## src/rtl/rom_arbiter_if.sv

```systemverilog
// Bundle between the requesters/ROM side (master) and the arbiter (slave).
// The master side drives the client requests and the ROM read data; the slave
// side returns grants, responses and the ROM address.
interface rom_arbiter_if #(
  parameter int N_REQ  = 2,
  parameter int ADDR_W = 4,
  parameter int DATA_W = 8
);
  logic [N_REQ-1:0]        req;
  logic [N_REQ*ADDR_W-1:0] addr;
  logic [N_REQ-1:0]        gnt;
  logic [N_REQ-1:0]        rsp_valid;
  logic [DATA_W-1:0]       rsp_data;
  logic                    busy;
  logic [ADDR_W-1:0]       rom_addr;
  logic [DATA_W-1:0]       rom_data;

  modport master (
    output req, addr, rom_data,
    input  gnt, rsp_valid, rsp_data, busy, rom_addr
  );

  modport slave (
    input  req, addr, rom_data,
    output gnt, rsp_valid, rsp_data, busy, rom_addr
  );
endinterface

```

## src/rtl/rom_arbiter.sv

```systemverilog
// Round-robin arbiter sharing one synchronous-read ROM port between N_REQ
// requesters. One read in flight at a time: IDLE -> WAIT -> CAPT -> RESP.
module rom_arbiter #(
  parameter int N_REQ  = 2,
  parameter int ADDR_W = 4,
  parameter int DATA_W = 8
) (
  input  logic          clk,
  input  logic          rst,
  rom_arbiter_if.slave  bus
);

  localparam int IDX_W = (N_REQ > 2) ? 2 : 1;

  localparam logic [1:0] S_IDLE = 2'd0;  // waiting for a request
  localparam logic [1:0] S_WAIT = 2'd1;  // ROM samples rom_addr this cycle
  localparam logic [1:0] S_CAPT = 2'd2;  // ROM output valid, captured at end
  localparam logic [1:0] S_RESP = 2'd3;  // response pulse to the owner

  logic [1:0]        state_q, state_d;
  logic [IDX_W-1:0]  ptr_q, ptr_d;
  logic [IDX_W-1:0]  owner_q, owner_d;
  logic [ADDR_W-1:0] rom_addr_q, rom_addr_d;
  logic [DATA_W-1:0] rsp_data_q, rsp_data_d;

  logic              win_found;
  logic [IDX_W-1:0]  win_idx;
  logic [N_REQ-1:0]  gnt_c;
  logic [N_REQ-1:0]  rsp_valid_c;

  // Pick the first requester at or after the priority pointer, wrapping.
  always_comb begin
    int               cand;
    logic [IDX_W-1:0] cand_idx;
    // NOTE: every combinational variable gets a default first so no path
    // leaves it unassigned, which would otherwise infer a latch.
    win_found = 1'b0;
    win_idx   = '0;
    cand      = 0;
    cand_idx  = '0;
    for (int k = 0; k < N_REQ; k++) begin
      cand = int'(ptr_q) + k;
      if (cand >= N_REQ) cand = cand - N_REQ;
      cand_idx = IDX_W'(cand);
      if (!win_found && bus.req[cand_idx]) begin
        win_found = 1'b1;
        win_idx   = cand_idx;
      end
    end
  end

  // Grant and response pulses; both are suppressed while reset is applied.
  always_comb begin
    gnt_c       = '0;
    rsp_valid_c = '0;
    if (!rst && state_q == S_IDLE && win_found) gnt_c[win_idx] = 1'b1;
    if (!rst && state_q == S_RESP)              rsp_valid_c[owner_q] = 1'b1;
  end

  // Next-state and datapath update for the transaction sequencer.
  always_comb begin
    state_d    = state_q;
    ptr_d      = ptr_q;
    owner_d    = owner_q;
    rom_addr_d = rom_addr_q;
    rsp_data_d = rsp_data_q;
    case (state_q)
      S_IDLE: begin
        if (win_found) begin
          state_d    = S_WAIT;
          owner_d    = win_idx;
          rom_addr_d = bus.addr[win_idx*ADDR_W +: ADDR_W];
          ptr_d      = (win_idx == IDX_W'(N_REQ - 1)) ? '0 : win_idx + IDX_W'(1);
        end
      end
      S_WAIT: state_d = S_CAPT;
      S_CAPT: begin
        rsp_data_d = bus.rom_data;
        state_d    = S_RESP;
      end
      S_RESP:  state_d = S_IDLE;
      default: state_d = S_IDLE;
    endcase
  end

  // State registers with synchronous reset; rsp_data clears so it is never X.
  always_ff @(posedge clk) begin
    // NOTE: sequential state uses non-blocking assignments so every flop
    // samples pre-edge values regardless of statement order.
    if (rst) begin
      state_q    <= S_IDLE;
      ptr_q      <= '0;
      owner_q    <= '0;
      rom_addr_q <= '0;
      rsp_data_q <= '0;
    end else begin
      state_q    <= state_d;
      ptr_q      <= ptr_d;
      owner_q    <= owner_d;
      rom_addr_q <= rom_addr_d;
      rsp_data_q <= rsp_data_d;
    end
  end

  assign bus.gnt       = gnt_c;
  assign bus.rsp_valid = rsp_valid_c;
  assign bus.rsp_data  = rsp_data_q;
  assign bus.busy      = (state_q != S_IDLE);
  assign bus.rom_addr  = rom_addr_q;

endmodule

```

## src/flat_wrapper.sv

```systemverilog
// flat-port wrapper written by rule: the top's interface ports become plain ports
module rom_arbiter_flat 
#(
  parameter int N_REQ  = 2,
  parameter int ADDR_W = 4,
  parameter int DATA_W = 8
)
  (clk, rst, bus_req, bus_addr, bus_rom_data, bus_gnt, bus_rsp_valid, bus_rsp_data, bus_busy, bus_rom_addr);
  rom_arbiter_if #(.N_REQ(N_REQ), .ADDR_W(ADDR_W), .DATA_W(DATA_W)) bus_i ();
  input  logic clk;
  input  logic rst;
  input wire logic [$bits(bus_i.req)-1:0] bus_req;
  input wire logic [$bits(bus_i.addr)-1:0] bus_addr;
  input wire logic [$bits(bus_i.rom_data)-1:0] bus_rom_data;
  output wire logic [$bits(bus_i.gnt)-1:0] bus_gnt;
  output wire logic [$bits(bus_i.rsp_valid)-1:0] bus_rsp_valid;
  output wire logic [$bits(bus_i.rsp_data)-1:0] bus_rsp_data;
  output wire logic [$bits(bus_i.busy)-1:0] bus_busy;
  output wire logic [$bits(bus_i.rom_addr)-1:0] bus_rom_addr;
  assign bus_i.req = bus_req;
  assign bus_i.addr = bus_addr;
  assign bus_i.rom_data = bus_rom_data;
  assign bus_gnt = bus_i.gnt;
  assign bus_rsp_valid = bus_i.rsp_valid;
  assign bus_rsp_data = bus_i.rsp_data;
  assign bus_busy = bus_i.busy;
  assign bus_rom_addr = bus_i.rom_addr;
  rom_arbiter #(.N_REQ(N_REQ), .ADDR_W(ADDR_W), .DATA_W(DATA_W)) u_core (.clk(clk), .rst(rst), .bus(bus_i));
endmodule
```

## config.mk

```make
export PLATFORM = asap7
export DESIGN_NAME = rom_arbiter_flat
export DESIGN_NICKNAME = d
export VERILOG_FILES = /design/src/rtl/rom_arbiter_if.sv /design/src/rtl/rom_arbiter.sv /design/src/flat_wrapper.sv
export SDC_FILE = /design/constraint.sdc
export NUM_CORES = 1
export LEC_CHECK = 0
export ABC_AREA = 1
export BUFFER_PORTS_ARGS = -buffer_cell BUFx2_ASAP7_75t_R
export CELL_PAD_IN_SITES_DETAIL_PLACEMENT = 0
export CELL_PAD_IN_SITES_GLOBAL_PLACEMENT = 1
export CORE_MARGIN = 2.5
export CORE_UTILIZATION = 30
export CORNER = WC
export DETAILED_ROUTE_END_ITERATION = 8
export PLACE_DENSITY = 0.73
export SYNTH_ARGS = -nofsm -noshare
export SYNTH_HDL_FRONTEND = slang
export SYNTH_SLANG_ARGS = --single-unit
```

## constraint.sdc

```tcl
# times in ps, capacitances in fF
create_clock -name clk -period 660 [get_ports clk]
set_input_delay 132 -clock clk [delete_from_list [all_inputs] [get_ports clk]]
set_output_delay 132 -clock clk [all_outputs]
set_load 0.5 [all_outputs]
```

## Yosys cells after proc, flatten, opt, wreduce, memory -nomap -nowiden

Index checks and enable logic that the tools add are counted.

| word-level totals | value |
|---|---|
| register bits after elaboration | 16 |
| input port bits | 20 |
| logic and storage cells | 52 |

| operators by class | value |
|---|---|
| $add $sub $neg | 4 |
| $lt $le $gt $ge | 8 |
| equal/unequal tests | 4 |
| shift-type cells | 1 |
| muxes and demuxes | 19 |
| reductions and logical operators | 11 |

Operators by type and width:

| kind | number |
|---|---|
| $mux W1 | 13 |
| $lt A1 B2 Y1 const B | 4 |
| $pmux W2 S4 | 1 |
| $shiftx A8 B4 Y4 | 1 |
| $logic_and A1 B1 Y1 | 6 |
| $mux W2 | 3 |
| $eq A2 B2 Y1 const B | 2 |
| $add A1 B1 Y2 const B | 1 |
| $demux W1 S1 | 2 |
| $eq A2 B1 Y1 const B | 1 |
| $ge A1 B1 Y1 const B | 2 |
| $ge A1 B2 Y1 const B | 1 |
| $ge A2 B2 Y1 const B | 1 |
| $logic_not A1 Y1 | 2 |
| $logic_not A2 Y1 | 1 |
| $ne A2 B1 Y1 const B | 1 |
| $reduce_and A2 Y1 | 1 |
| $reduce_bool A2 Y1 | 1 |
| $sub A1 B1 Y1 const B | 2 |
| $add A1 B1 Y1 const B | 1 |

## Logic depth before layout (Yosys ltp)

Gate-level depths: netlist of the first run.

| depth | value |
|---|---|
| depth after elaboration | 13 |
| mapped depth | 6 |
| depth with buffers taken out | 5 |

## Worst setup path before layout of the first run

OpenSTA, ideal clock, no wires.

| timing | value |
|---|---|
| kind | input-to-output |
| from | input port bus_req[0] |
| to | output port bus_gnt[0] |
| arrival time | 303.2 ps |
| path slack | 224.8 ps |
| cell stages on the path | 6 |
| path buffers | 1 |
| path through | BUFx6f -> NAND2x1 -> AND2x2 -> INVx1 -> NAND2x1 -> NOR2x1 |

| between the ends | value |
|---|---|
| longest elaborated chain between the ends | 11 |
| elaborated cells on any way between the ends | 17 |

RTL lines:

| item | RTL line | text |
|---|---|---|
| start: declaration | flat_wrapper.sv:12 | `input wire logic [$bits(bus_i.req)-1:0] bus_req;` |
| $mux W1 (implied by the code) (2 in a row) | rom_arbiter.sv:45 | `if (!win_found && bus.req[cand_idx]) begin` |
| $mux W1 | rom_arbiter.sv:45 |  |
| $logic_not A1 Y1 | rom_arbiter.sv:45 |  |
| $logic_and A1 B1 Y1 | rom_arbiter.sv:45 |  |
| $mux W1 | rom_arbiter.sv:45 |  |
| $lt A1 B2 Y1 (implied by the code) / $ge A1 B1 Y1 (equally long branches) | rom_arbiter.sv:56 | `if (!rst && state_q == S_IDLE && win_found) gnt_c[win_idx] = 1'b1;` |
| $logic_and A1 B1 Y1 (implied by the code) | rom_arbiter.sv:56 |  |
| $mux W1 (implied by the code) | rom_arbiter.sv:56 |  |
| $demux W1 S1 | rom_arbiter.sv:56 |  |
| $mux W2 (*) | rom_arbiter.sv:56 |  |
| end: declaration | flat_wrapper.sv:15 | `output wire logic [$bits(bus_i.gnt)-1:0] bus_gnt;` |

Every way passes the cells marked *; elsewhere a longest branch is shown, timed or not. The select of a mux whose other input is x is not followed.

## Worst setup path in the final report of the first run

| timing | value |
|---|---|
| from | register u_core.state_q[0] |
| to | output port bus_gnt[1] |

| between the ends | value |
|---|---|
| longest elaborated chain between the ends | 4 |

RTL lines:

| item | RTL line | text |
|---|---|---|
| start: declaration | rom_arbiter.sv:20 | `logic [1:0] state_q, state_d;` |
| start signal: assignment | rom_arbiter.sv:97 | `state_q <= state_d;` |
| $logic_not A2 Y1 | rom_arbiter.sv:56 |  |
| $logic_and A1 B1 Y1 (2 in a row) | rom_arbiter.sv:56 |  |
| $mux W2 | rom_arbiter.sv:56 |  |

Every way passes these cells.

==> reports/qor.csv, run 1 <==
stage;metric;value;unit
status;status;completed;
layout;area_delta_synth_final;27.5;%
sta;fin_setup_tns;0;ps
yosys;synth-simple-area-share;0.239;
clock_network;htreeDepth;1;
routing;vias;990;
yosys;synth_xor_area_frac;0;
setup_path;critPathMaxFanout;12;
clock_network;cts.clk_slew.worst_paths;47;ps
setup_path;crit_required;528;ps
placed_design;place.gp.congestion;0.499;
sta;hold_violations;0;
clock_network;cts_sinks;16;
routing;drt-total-wl;325;µm
clock_network;cts_resized;0;
power_and_ir_drop;power_density;3350;mW/mm²
setup_path;endpoint_kind;primary output;
yosys;yosysUniqueCellTypes;19;
setup_path;path_buf_inv;1;
clock_network;cts_tree;built;
yosys;yosys.area.top_type;DFFHQNx1;
yosys;seq_area_frac_synth;0.357;
routing;drt-pass1-iter-count;3;
routing;wl_m3;132;µm
routing;wl_m4;48;µm
sta;clock.fmax;1760;MHz
global_route;grt_overflow;0;
floorplanning;rows;23;
setup_path;cpPeakStageDelay;153;ps
power_and_ir_drop;peakVddDrop;0.000815;V
sta;finClkSkew;5.65;ps
yosys;synthTopCellsByArea;DFFHQNx1, AOI21x1, INVx1;
clock_network;cts_root_buf;BUFx2;
setup_path;crit_path_cell_trace;NAND2x2, AOI21x1, NAND2x1, NOR2x1, BUFx2;
global_route;grt_pass1_wl;505;µm
yosys;synth_comb_area_leader;compound AO/OA/AOI/OAI gates;
global_route;grt_max_degree;13;
yosys;ys_ff_latch;16;
yosys;synth_top_area_frac;0.357;
routing;wl_per_cell;1.68;µm
power_and_ir_drop;leakage;181;nW
global_route;grt_pass1_vias;979;
sta;tightest_slew;165;ps
placed_design;io_buffer_count;36;
floorplanning;fp.coreArea;40.6;µm²
job;cap_violations;0;
floorplanning;die_y;11.6;µm
routing;drc;0;
setup_path;slowest_stage;DFFHQNx1;
sta;min_period;568;ps
routing;drtAntennaViolNets;0;
worst_hold_path;hp-class;in -> reg;
layout;fillerInstances;214;
routing;vias_per_cell;5.13;
floorplanning;ios;37;
layout;layout.nets;168;
sta;finalSetupViolations;0;
yosys;syn_area;13.1;µm²
setup_path;start_kind;register;
yosys;synth_fp_nets;133;
placed_design;place_hpwl;275;µm
clock_network;cts-buffers-inserted;3;
clock_network;cts_setup_buffers;0;
layout;antenna_cells;0;
floorplanning;die_area;135;µm²
routing;drtIter0Drc;20;
floorplanning;die_width;11.6;µm
yosys;synth_warnings;1;
yosys;synth_cells;113;
floorplanning;start_util;0.322;
clock_network;hold_buffers;0;
global_route;grt_usage;0.0299;
clock_network;clock_latency;65;ps
yosys;synth_compound_area_frac;0.241;
sta;slew_viol_final;0;
yosys;postSynthAreaPerCell;0.116;µm²
layout;drive_above_1_share;0.306;
layout;final_core_util;0.410;
setup_path;cp.arrival;436;ps
sta;rsz0062_at_grt;no;
setup_path;path_class;reg -> out;
sta;fin_crit_sh;0.860;
yosys;synth-adder-area-share;0;
routing;wl_m2;127;µm
setup_path;crit_family;flip-flops;
clock_network;cts_max_path_buffers;2;
sta;relSlewSlack;0.484;
-- layout by cell type (no fill, tap or decap), types with 3 or more instances in the layout --
cell type | Yosys | routed
AOI21x1 | 11 | 11
BUFx2 | 3 | 39
NOR2x1 | 3 | 3
AOI211x1 | 4 | 4
OR3x1 | 9 | 9
AO21x1 | 8 | 8
DFFHQNx1 | 16 | 16
AND3x1 | 12 | 12
OAI21x1 | 4 | 4
INVx1 | 27 | 27
NAND2x1 | 8 | 8
-- kinds of logic after synthesis --
| group | count (synthesis) |
|---|---|
| and+or+nand+nor | 35 |
| buffers and inverters | 35 |
| AOI/OAI and AO/OA | 27 |
| DFF | 16 |
-- through the flow --
step / hold slack (ps) / setup WS, ps / std cells / instance area [µm²] / power, mW
2_1_floorplan: 101 / 225 / 113 / 13.1 / 0.0397
3_3_place_gp: 103 / 151 / 189 / 16.3 / 0.0438
3_5_place_dp: 104 / 148 / 189 / 16.3 / 0.0439
4_1_cts: 101 / 87.0 / 193 / 16.7 / 0.0565
5_1_grt: 96.9 / 71.4 / 193 / 16.7 / 0.0581
6_report: 101 / 92.4 / 193 / 16.7 / 0.0558
-- metal layers --
layer / global-route usage / vias to the layer above / part of all wire
M3: 0.0521 / 51 / 0.41
M1: - / 423 / -
M4: 0.0282 / 14 / 0.15
M6: 0 / 0 / 0
M2: 0.0586 / 502 / 0.39
M5: 0.00900 / 0 / 0.049
M7: 0 / - / 0
-- final cells by class --
type / instances / area, µm² / share of cell area
multi-input cells: 62 / 6.27 / 0.377
repair buffers: 36 / 2.62 / 0.158
flip-flops and latches: 16 / 4.67 / 0.280
well taps: 46 / 1.34 / 0.0806
clock buffers: 4 / 0.335 / 0.0201
inverters: 29 / 1.41 / 0.0849
-- worst paths after layout --
check	start	endpoint	slack (ps)	cells after the start
worst min-delay path	rst	u_core.bus.rom_addr[3]	101	2
worst max register to register	u_core.state_q[0]	u_core.bus.rom_addr[0]	297	5
worst max-delay path	u_core.state_q[0]	bus_gnt[1]	92	5
worst min register to register	u_core.bus.rom_addr[1]	u_core.bus.rom_addr[1]	103	3
-- cell usage after synthesis --
| master | count |
|---|---|
| AOI21x1 | 11 |
| BUFx3 | 1 |
| INVx4 | 1 |
| AND3x1 | 12 |
| AO21x1 | 8 |
| INVx8 | 1 |
| NAND2x1 | 8 |
| OR2x2 | 1 |
| AND2x2 | 1 |
| BUFx12f | 1 |
| BUFx6f | 1 |
| NOR2x1 | 3 |
| BUFx2 | 3 |
| AOI211x1 | 4 |
| OR3x1 | 9 |
| NAND2x2 | 1 |
| DFFHQNx1 | 16 |
| INVx1 | 27 |
| OAI21x1 | 4 |
-- sequential cells by signal, indices dropped and copies added, names as in the netlist --
signal,flops
u_core.bus.rom_addr,4
u_core.owner_q,1
u_core.bus.rsp_data,8
u_core.state_q,2
u_core.ptr_q,1
-- power by group --
group	leakage, nW	switching, mW	internal, mW
Sequential	43.5	0.00172	0.0255
Clock	4.71	0.00735	0.00579
Combinational	133	0.00789	0.00741
Note: power is estimated with default switching activity, not from simulation.
==> inputs of run 2 (changes only) <==
--- a/config.mk
+++ b/config.mk
@@ -5,7 +5,6 @@
 export SDC_FILE = /design/constraint.sdc
 export NUM_CORES = 1
 export LEC_CHECK = 0
-export ABC_AREA = 1
 export BUFFER_PORTS_ARGS = -buffer_cell BUFx2_ASAP7_75t_R
 export CELL_PAD_IN_SITES_DETAIL_PLACEMENT = 0
 export CELL_PAD_IN_SITES_GLOBAL_PLACEMENT = 1
@@ -13,7 +12,7 @@
 export CORE_UTILIZATION = 30
 export CORNER = WC
 export DETAILED_ROUTE_END_ITERATION = 8
-export PLACE_DENSITY = 0.73
+export PLACE_DENSITY = 0.74
 export SYNTH_ARGS = -nofsm -noshare
 export SYNTH_HDL_FRONTEND = slang
 export SYNTH_SLANG_ARGS = --single-unit
==> reports/qor.csv, run 2 <==
stage;metric;value;unit;change
yosys;postSynthAreaPerCell;0.123;µm²;+6.5%
placed_design;preCtsSetupSlack;177;ps;+29.3 ps
yosys;synthTopCellsByArea;DFFHQNx1, OA211x2, AO21x1;;
layout;seqCellArea;4.67;µm²;unchanged
power_and_ir_drop;leakage;166;nW;-8.6%
yosys;synth_warnings;1;;unchanged
clock_network;cts_tree;built;;
sta;finClkSkew;4.90;ps;-0.742 ps
placed_design;place_hpwl;233;µm;-15%
clock_network;cts_resized;0;;unchanged
layout;drive_above_1_share;0.496;;+0.190
setup_path;critPathLaunch;u_core.state_q[0];;
global_route;grt_pass1_vias;826;;-16%
clock_network;cts_root_buf;BUFx2;;
setup_path;cp.depth;4;;-1
yosys;yosys.area.top_type;DFFHQNx1;;
global_route;grt_usage;0.0271;;-0.00275
sta;fin_crit_sh;0.789;;-0.0708
routing;wl_m4;58;µm;+21%
floorplanning;start_util;0.326;;+0.00408
setup_path;crit_family;flip-flops;;
routing;drtIter0Drc;6;;-70%
routing;wl_m3;93;µm;-30%
sta;fin_setup_tns;0;ps;unchanged
power_and_ir_drop;peakVddDrop;0.000947;V;+16%
yosys;yosysMostFrequentCell;INVx1;;
layout;layout.nets;138;;-18%
setup_path;worstSetupEndpoint;bus_gnt[0];;
routing;drt-pass1-iter-count;2;;-1
layout;area_delta_synth_final;27.2;%;
layout;most-common-layout-cells;BUFx2, INVx1, DFFHQNx1, AO21x1, OA211x2;;
setup_path;path_buf_inv;1;;unchanged
yosys;synthTopCellsByCount;INVx1, DFFHQNx1, AO21x1, BUFx2, OA211x2;;
setup_path;crit_path_cell_trace;NAND2x2, AOI21x1, AND3x1, BUFx2;;
floorplanning;fp.coreArea;34.0;µm²;-16%
routing;wl_m2;111;µm;-13%
floorplanning;ios;37;;unchanged
worst_hold_path;min_path_cells;2;;unchanged
floorplanning;die_width;11.1;µm;-4.5%
clock_network;cts_setup_buffers;0;;unchanged
yosys;seq_area_frac_synth;0.421;;+0.0639
clock_network;htreeDepth;1;;unchanged
setup_path;reg2reg_to;u_core.owner_q;;
setup_path;path_class;reg -> out;;
yosys;synth_fp_nets;110;;-17%
setup_path;cpPeakStageDelay;170;ps;+18 ps
sta;min_period;521;ps;-46.7 ps
layout;mostFrequentLayoutCell;BUFx2;;
sta;setup_ws;139;ps;+46.7 ps
yosys;synthArstFlopShare;0;;unchanged
placed_design;io_buffer_count;36;;unchanged
sta;rsz0062_at_grt;no;;
clock_network;clock_latency;64;ps;about the same
sta;tightest_slew;203;ps;+37.6 ps
global_route;grt_overflow;0;;unchanged
layout;fillerInstances;192;;-10%
yosys;synth_cells;90;;-20%
sta;relSlewSlack;0.367;;-0.117
sta;hold_ws;106;ps;+4.99 ps
floorplanning;rows;21;;-8.7%
yosys;ys_ff_latch;16;;unchanged
routing;drc;0;;unchanged
clock_network;cts_max_path_buffers;2;;unchanged
layout;antenna_cells;0;;unchanged
routing;vias_per_cell;5.14;;+0.29%
worst_hold_path;hp-class;reg -> reg;;
setup_path;cp.arrival;389;ps;-47 ps
layout;multi_input_area;4.36;µm²;-30%
status;status;completed;;
setup_path;r2r-start;u_core.state_q[0];;
sta;finalSetupViolations;0;;unchanged
setup_path;slowest_stage;DFFHQNx1;;
setup_path;endpoint_kind;primary output;;
clock_network;cts-buffers-inserted;3;;unchanged
setup_path;critPathMaxFanout;17;;+5
yosys;synth_top_area_frac;0.421;;+0.0639
setup_path;reg2reg_setup_slack;269;ps;-28 ps
layout;largest_reg_flops;8;;unchanged
clock_network;cts_sinks;16;;unchanged
floorplanning;die_y;11.1;µm;-4.5%
routing;drtAntennaViolNets;0;;unchanged
setup_path;ff2ff_path_depth;4;;-1
power_and_ir_drop;power_density;3940;mW/mm²;+17%
yosys;yosysUniqueCellTypes;21;;+2
job;cap_violations;0;;unchanged
clock_network;cts.clk_slew.worst_paths;45;ps;-2 ps
sta;hold_violations;0;;unchanged
setup_path;crit_required;528;ps;about the same
routing;wl_per_cell;1.74;µm;+3.5%
routing;drt-total-wl;277;µm;-15%
yosys;ys.flop_type;DFFHQNx1;;
floorplanning;die_area;123;µm²;-8.8%
sta;slew_viol_final;0;;unchanged
setup_path;start_kind;register;;
sta;clock.fmax;1920;MHz;+9.0%
clock_network;hold_buffers;0;;unchanged
yosys;syn_area;11.1;µm²;-15%
global_route;grt_pass1_wl;406;µm;-20%
routing;vias;818;;-17%
placed_design;place.gp.congestion;0.498;;-0.16%
global_route;grt_max_degree;18;;+5
run 2: worst min-delay path by stage:
stage	from	end	slack [ps]
after floorplan	u_core.owner_q	u_core.owner_q	101
after detailed placement	u_core.owner_q	u_core.owner_q	106
after global routing	bus_addr[6]	u_core.bus.rom_addr[2]	101
after CTS	bus_addr[5]	u_core.bus.rom_addr[1]	105
after global placement	u_core.owner_q	u_core.owner_q	106
final	u_core.owner_q	u_core.owner_q	106
run 2: cell type report:
| type | instances | share of cell area |
|---|---|---|
| Inverter | 20 | 0.0631 |
| Multi-Input combinational cell | 41 | 0.309 |
| Sequential cell | 16 | 0.331 |
| Tap cell | 42 | 0.0869 |
| Clock buffer | 4 | 0.0238 |
| Timing Repair Buffer | 36 | 0.186 |
run 2: per-stage QoR:
step | std cells | util | total power, mW | instance area, µm²
floorplan | 90 | - | 0.0407 | 11.1
global placement | 155 | 0.405 | 0.0438 | 13.8
detailed placement | 155 | 0.405 | 0.0439 | 13.8
CTS | 159 | 0.415 | 0.0562 | 14.1
global route | 159 | 0.415 | 0.0577 | 14.1
finish | 159 | 0.415 | 0.0555 | 14.1
run 2: logic make-up (layout without fill, tap and decap cells):
logic type,Yosys count,count (layout),share of synthesized area
and+or+nand+nor,15,15,0.132
AOI/OAI and AO/OA,25,25,0.247
xor gates and xnor gates,1,1,0.0145
DFF,16,16,0.421
buffers and inverters,33,60,0.186
run 2: tightest hold or removal path, delay by kind of cell, from the launching register on:
kind / cells / cell delay, ps
AOI/OAI and AO/OA: 1 / 33
buffers and inverters: 1 / 17
DFF: 1 / 82
run 2: metal layers:
| layer | vias to the layer above | part of all wire | global-route usage |
|---|---|---|---|
| M7 | - | 0 | 0 |
| M6 | 0 | 0 | 0 |
| M5 | 0 | 0.051 | 0.0120 |
| M4 | 12 | 0.21 | 0.0343 |
| M3 | 53 | 0.34 | 0.0376 |
| M2 | 408 | 0.40 | 0.0537 |
| M1 | 345 | - | - |
run 2: where the power goes:
| part | internal [mW] | leakage, nW | switching, mW |
|---|---|---|---|
| Clock | 0.00579 | 4.71 | 0.00706 |
| Sequential | 0.0264 | 43.4 | 0.00205 |
| Combinational | 0.00844 | 117 | 0.00566 |
| Total | 0.0406 | 166 | 0.0148 |
==> inputs of run 3 (changes only) <==
--- a/config.mk
+++ b/config.mk
@@ -5,6 +5,7 @@
 export SDC_FILE = /design/constraint.sdc
 export NUM_CORES = 1
 export LEC_CHECK = 0
+export ABC_AREA = 1
 export BUFFER_PORTS_ARGS = -buffer_cell BUFx2_ASAP7_75t_R
 export CELL_PAD_IN_SITES_DETAIL_PLACEMENT = 0
 export CELL_PAD_IN_SITES_GLOBAL_PLACEMENT = 1
@@ -12,7 +13,7 @@
 export CORE_UTILIZATION = 30
 export CORNER = WC
 export DETAILED_ROUTE_END_ITERATION = 8
-export PLACE_DENSITY = 0.74
+export PLACE_DENSITY = 0.73
 export SYNTH_ARGS = -nofsm -noshare
 export SYNTH_HDL_FRONTEND = slang
 export SYNTH_SLANG_ARGS = --single-unit
==> constraint.sdc (replaced) <==
# times in ps, capacitances in fF
create_clock -name clk -period 531 [get_ports clk]
set_input_delay 106.2 -clock clk [delete_from_list [all_inputs] [get_ports clk]]
set_output_delay 106.2 -clock clk [all_outputs]
set_load 0.5 [all_outputs]
==> reports/qor.csv, run 3 (synthesized netlist as in run 1, its figures left out) <==
stage;metric;value;unit;change
setup_path;cpPeakStageDelay;118;ps;-53 ps
clock_network;cts.clk_slew.worst_paths;45;ps;about the same
sta;relSlewSlack;0.616;;+0.249
setup_path;cp.arrival;396;ps;+7 ps
sta;tightest_slew;123;ps;-79.7 ps
layout;antenna_cells;0;;unchanged
setup_path;critPathMaxFanout;6;;-11
clock_network;htreeDepth;1;;unchanged
sta;slew_viol_final;0;;unchanged
setup_path;start_kind;register;;
power_and_ir_drop;peakVddDrop;0.00103;V;+8.8%
sta;rsz0062_at_grt;no;;
clock_network;cts_tree;built;;
power_and_ir_drop;leakage;184;nW;+11%
placed_design;place_hpwl;273;µm;+17%
global_route;grt_pass1_vias;1019;;+23%
setup_path;reg2reg_setup_slack;217;ps;-52 ps
floorplanning;start_util;0.322;;-0.00408
sta;setup_ws;28.5;ps;-111 ps
clock_network;hold_buffers;0;;unchanged
status;status;completed;;
setup_path;crit_path_cell_trace;NAND2x1, AND2x2, INVx1, NAND2x1, NOR2x1, BUFx2;;
sta;clock.fmax;1990;MHz;
routing;vias;1006;;+23%
setup_path;crit_required;425;ps;-103 ps
layout;layout.nets;171;;+24%
floorplanning;die_width;11.6;µm;+4.7%
global_route;grt_overflow;0;;unchanged
setup_path;path_buf_inv;2;;+1
routing;drtAntennaViolNets;0;;unchanged
layout;fillerInstances;233;;+21%
worst_hold_path;hp-class;in -> reg;;
layout;drive_above_1_share;0.320;;-0.176
setup_path;slowest_stage;DFFHQNx1;;
routing;drt-total-wl;319;µm;+15%
floorplanning;ios;37;;unchanged
placed_design;io_buffer_count;36;;unchanged
layout;largest_reg_flops;8;;unchanged
floorplanning;die_y;11.6;µm;+4.7%
routing;drt-pass1-iter-count;2;;unchanged
routing;drc;0;;unchanged
clock_network;cts_max_path_buffers;2;;unchanged
routing;vias_per_cell;5.13;;-0.23%
sta;fin_setup_tns;0;ps;unchanged
setup_path;crit_family;simple AND/OR/NAND/NOR gates;;
setup_path;endpoint_kind;primary output;;
sta;fin_crit_sh;0.946;;
sta;min_period;503;ps;
placed_design;preCtsSetupSlack;83.1;ps;-94.2 ps
power_and_ir_drop;power.total;0.0695;mW;+25%
global_route;grt_max_degree;13;;-5
global_route;grt_pass1_wl;507;µm;+25%
clock_network;cts_setup_buffers;0;;unchanged
routing;drtIter0Drc;22;;+16
global_route;grt_usage;0.0295;;+0.00240
job;cap_violations;0;;unchanged
clock_network;cts_root_buf;BUFx2;;
clock_network;cts_resized;0;;unchanged
setup_path;crit_path_frequent_cell;NAND2x1;;
routing;wl_per_cell;1.63;µm;-6.6%
clock_network;cts-buffers-inserted;3;;unchanged
placed_design;place.gp.congestion;0.492;;-1.3%
layout;area_delta_synth_final;29.1;%;
sta;hold_violations;0;;unchanged
layout;mostFrequentLayoutCell;BUFx2;;
floorplanning;die_area;135;µm²;+9.6%
power_and_ir_drop;power_density;4120;mW/mm²;+4.6%
sta;finClkSkew;4.37;ps;-0.531 ps
sta;finalSetupViolations;0;;unchanged
clock_network;clock_latency;64;ps;about the same
floorplanning;fp.coreArea;40.6;µm²;+19%
clock_network;cts_sinks;16;;unchanged
setup_path;path_class;reg -> out;;
layout;most-common-layout-cells;BUFx2, INVx1, DFFHQNx1, AND3x1, AOI21x1;;
floorplanning;rows;23;;+9.5%
run 3: changes by cell type in the layout (fill, tap and decap cells not counted), sizes merged, moves of 2 or more:
cell	previous run	this run
AND3	2	12
AND5	2	0
AO21	10	8
AO221	3	0
AOI21	1	11
AOI211	0	4
BUF	40	43
INV	20	29
NAND2	3	9
OA211	9	0
OAI21	0	4
OR3	1	9
OR4	2	0
run 3: metrics by stage:
step / instance area, µm² / instances / utilization / hold WS [ps]
floorplan: 13.1 / 113 / - / 101
global placement: 16.5 / 192 / 0.407 / 103
detailed placement: 16.5 / 192 / 0.407 / 104
CTS: 16.9 / 196 / 0.416 / 73.1
global route: 16.9 / 196 / 0.416 / 72.5
finish: 16.9 / 196 / 0.416 / 74.2
run 3: cell type report:
cell class                      instances  area (µm²)  share of cell area
Clock buffer                            4       0.335              0.0199
Inverter                               29        1.41              0.0838
Multi-Input combinational cell         62        6.27               0.372
Sequential cell                        16        4.67               0.277
Tap cell                               46        1.34              0.0795
Timing Repair Buffer                   39        2.84               0.169
run 3: routing by layer:
layer | part of all wire | routed length, µm | up-vias | global-route usage
M1 | - | - | 429 | -
M3 | 0.39 | 123 | 54 | 0.0474
M4 | 0.16 | 52 | 19 | 0.0279
M6 | 0 | 0 | 0 | 0
M7 | 0 | 0 | - | 0
M5 | 0.069 | 22 | 2 | 0.0144
M2 | 0.38 | 121 | 502 | 0.0578
run 3: worst paths after layout:
path                                        startpoint                     end  cells past startpoint
worst min-delay path                               rst  u_core.bus.rom_addr[1]                      2
worst min register to register  u_core.bus.rom_addr[2]  u_core.bus.rom_addr[2]                      3
worst max register to register       u_core.state_q[1]  u_core.bus.rsp_data[1]                      4
worst max-delay path                      u_core.ptr_q              bus_gnt[0]                      6
run 3: where the power goes:
part	internal [mW]	switching, mW
combinational	0.00951	0.0108
clock	0.00720	0.00890
sequential	0.0317	0.00123
run 3: worst reg2reg max path: stages, from the launching register on:
cell,delay (ps)
DFFHQNx1,100
BUFx2,58
INVx1,59
AO21x1,40
AND3x1,37
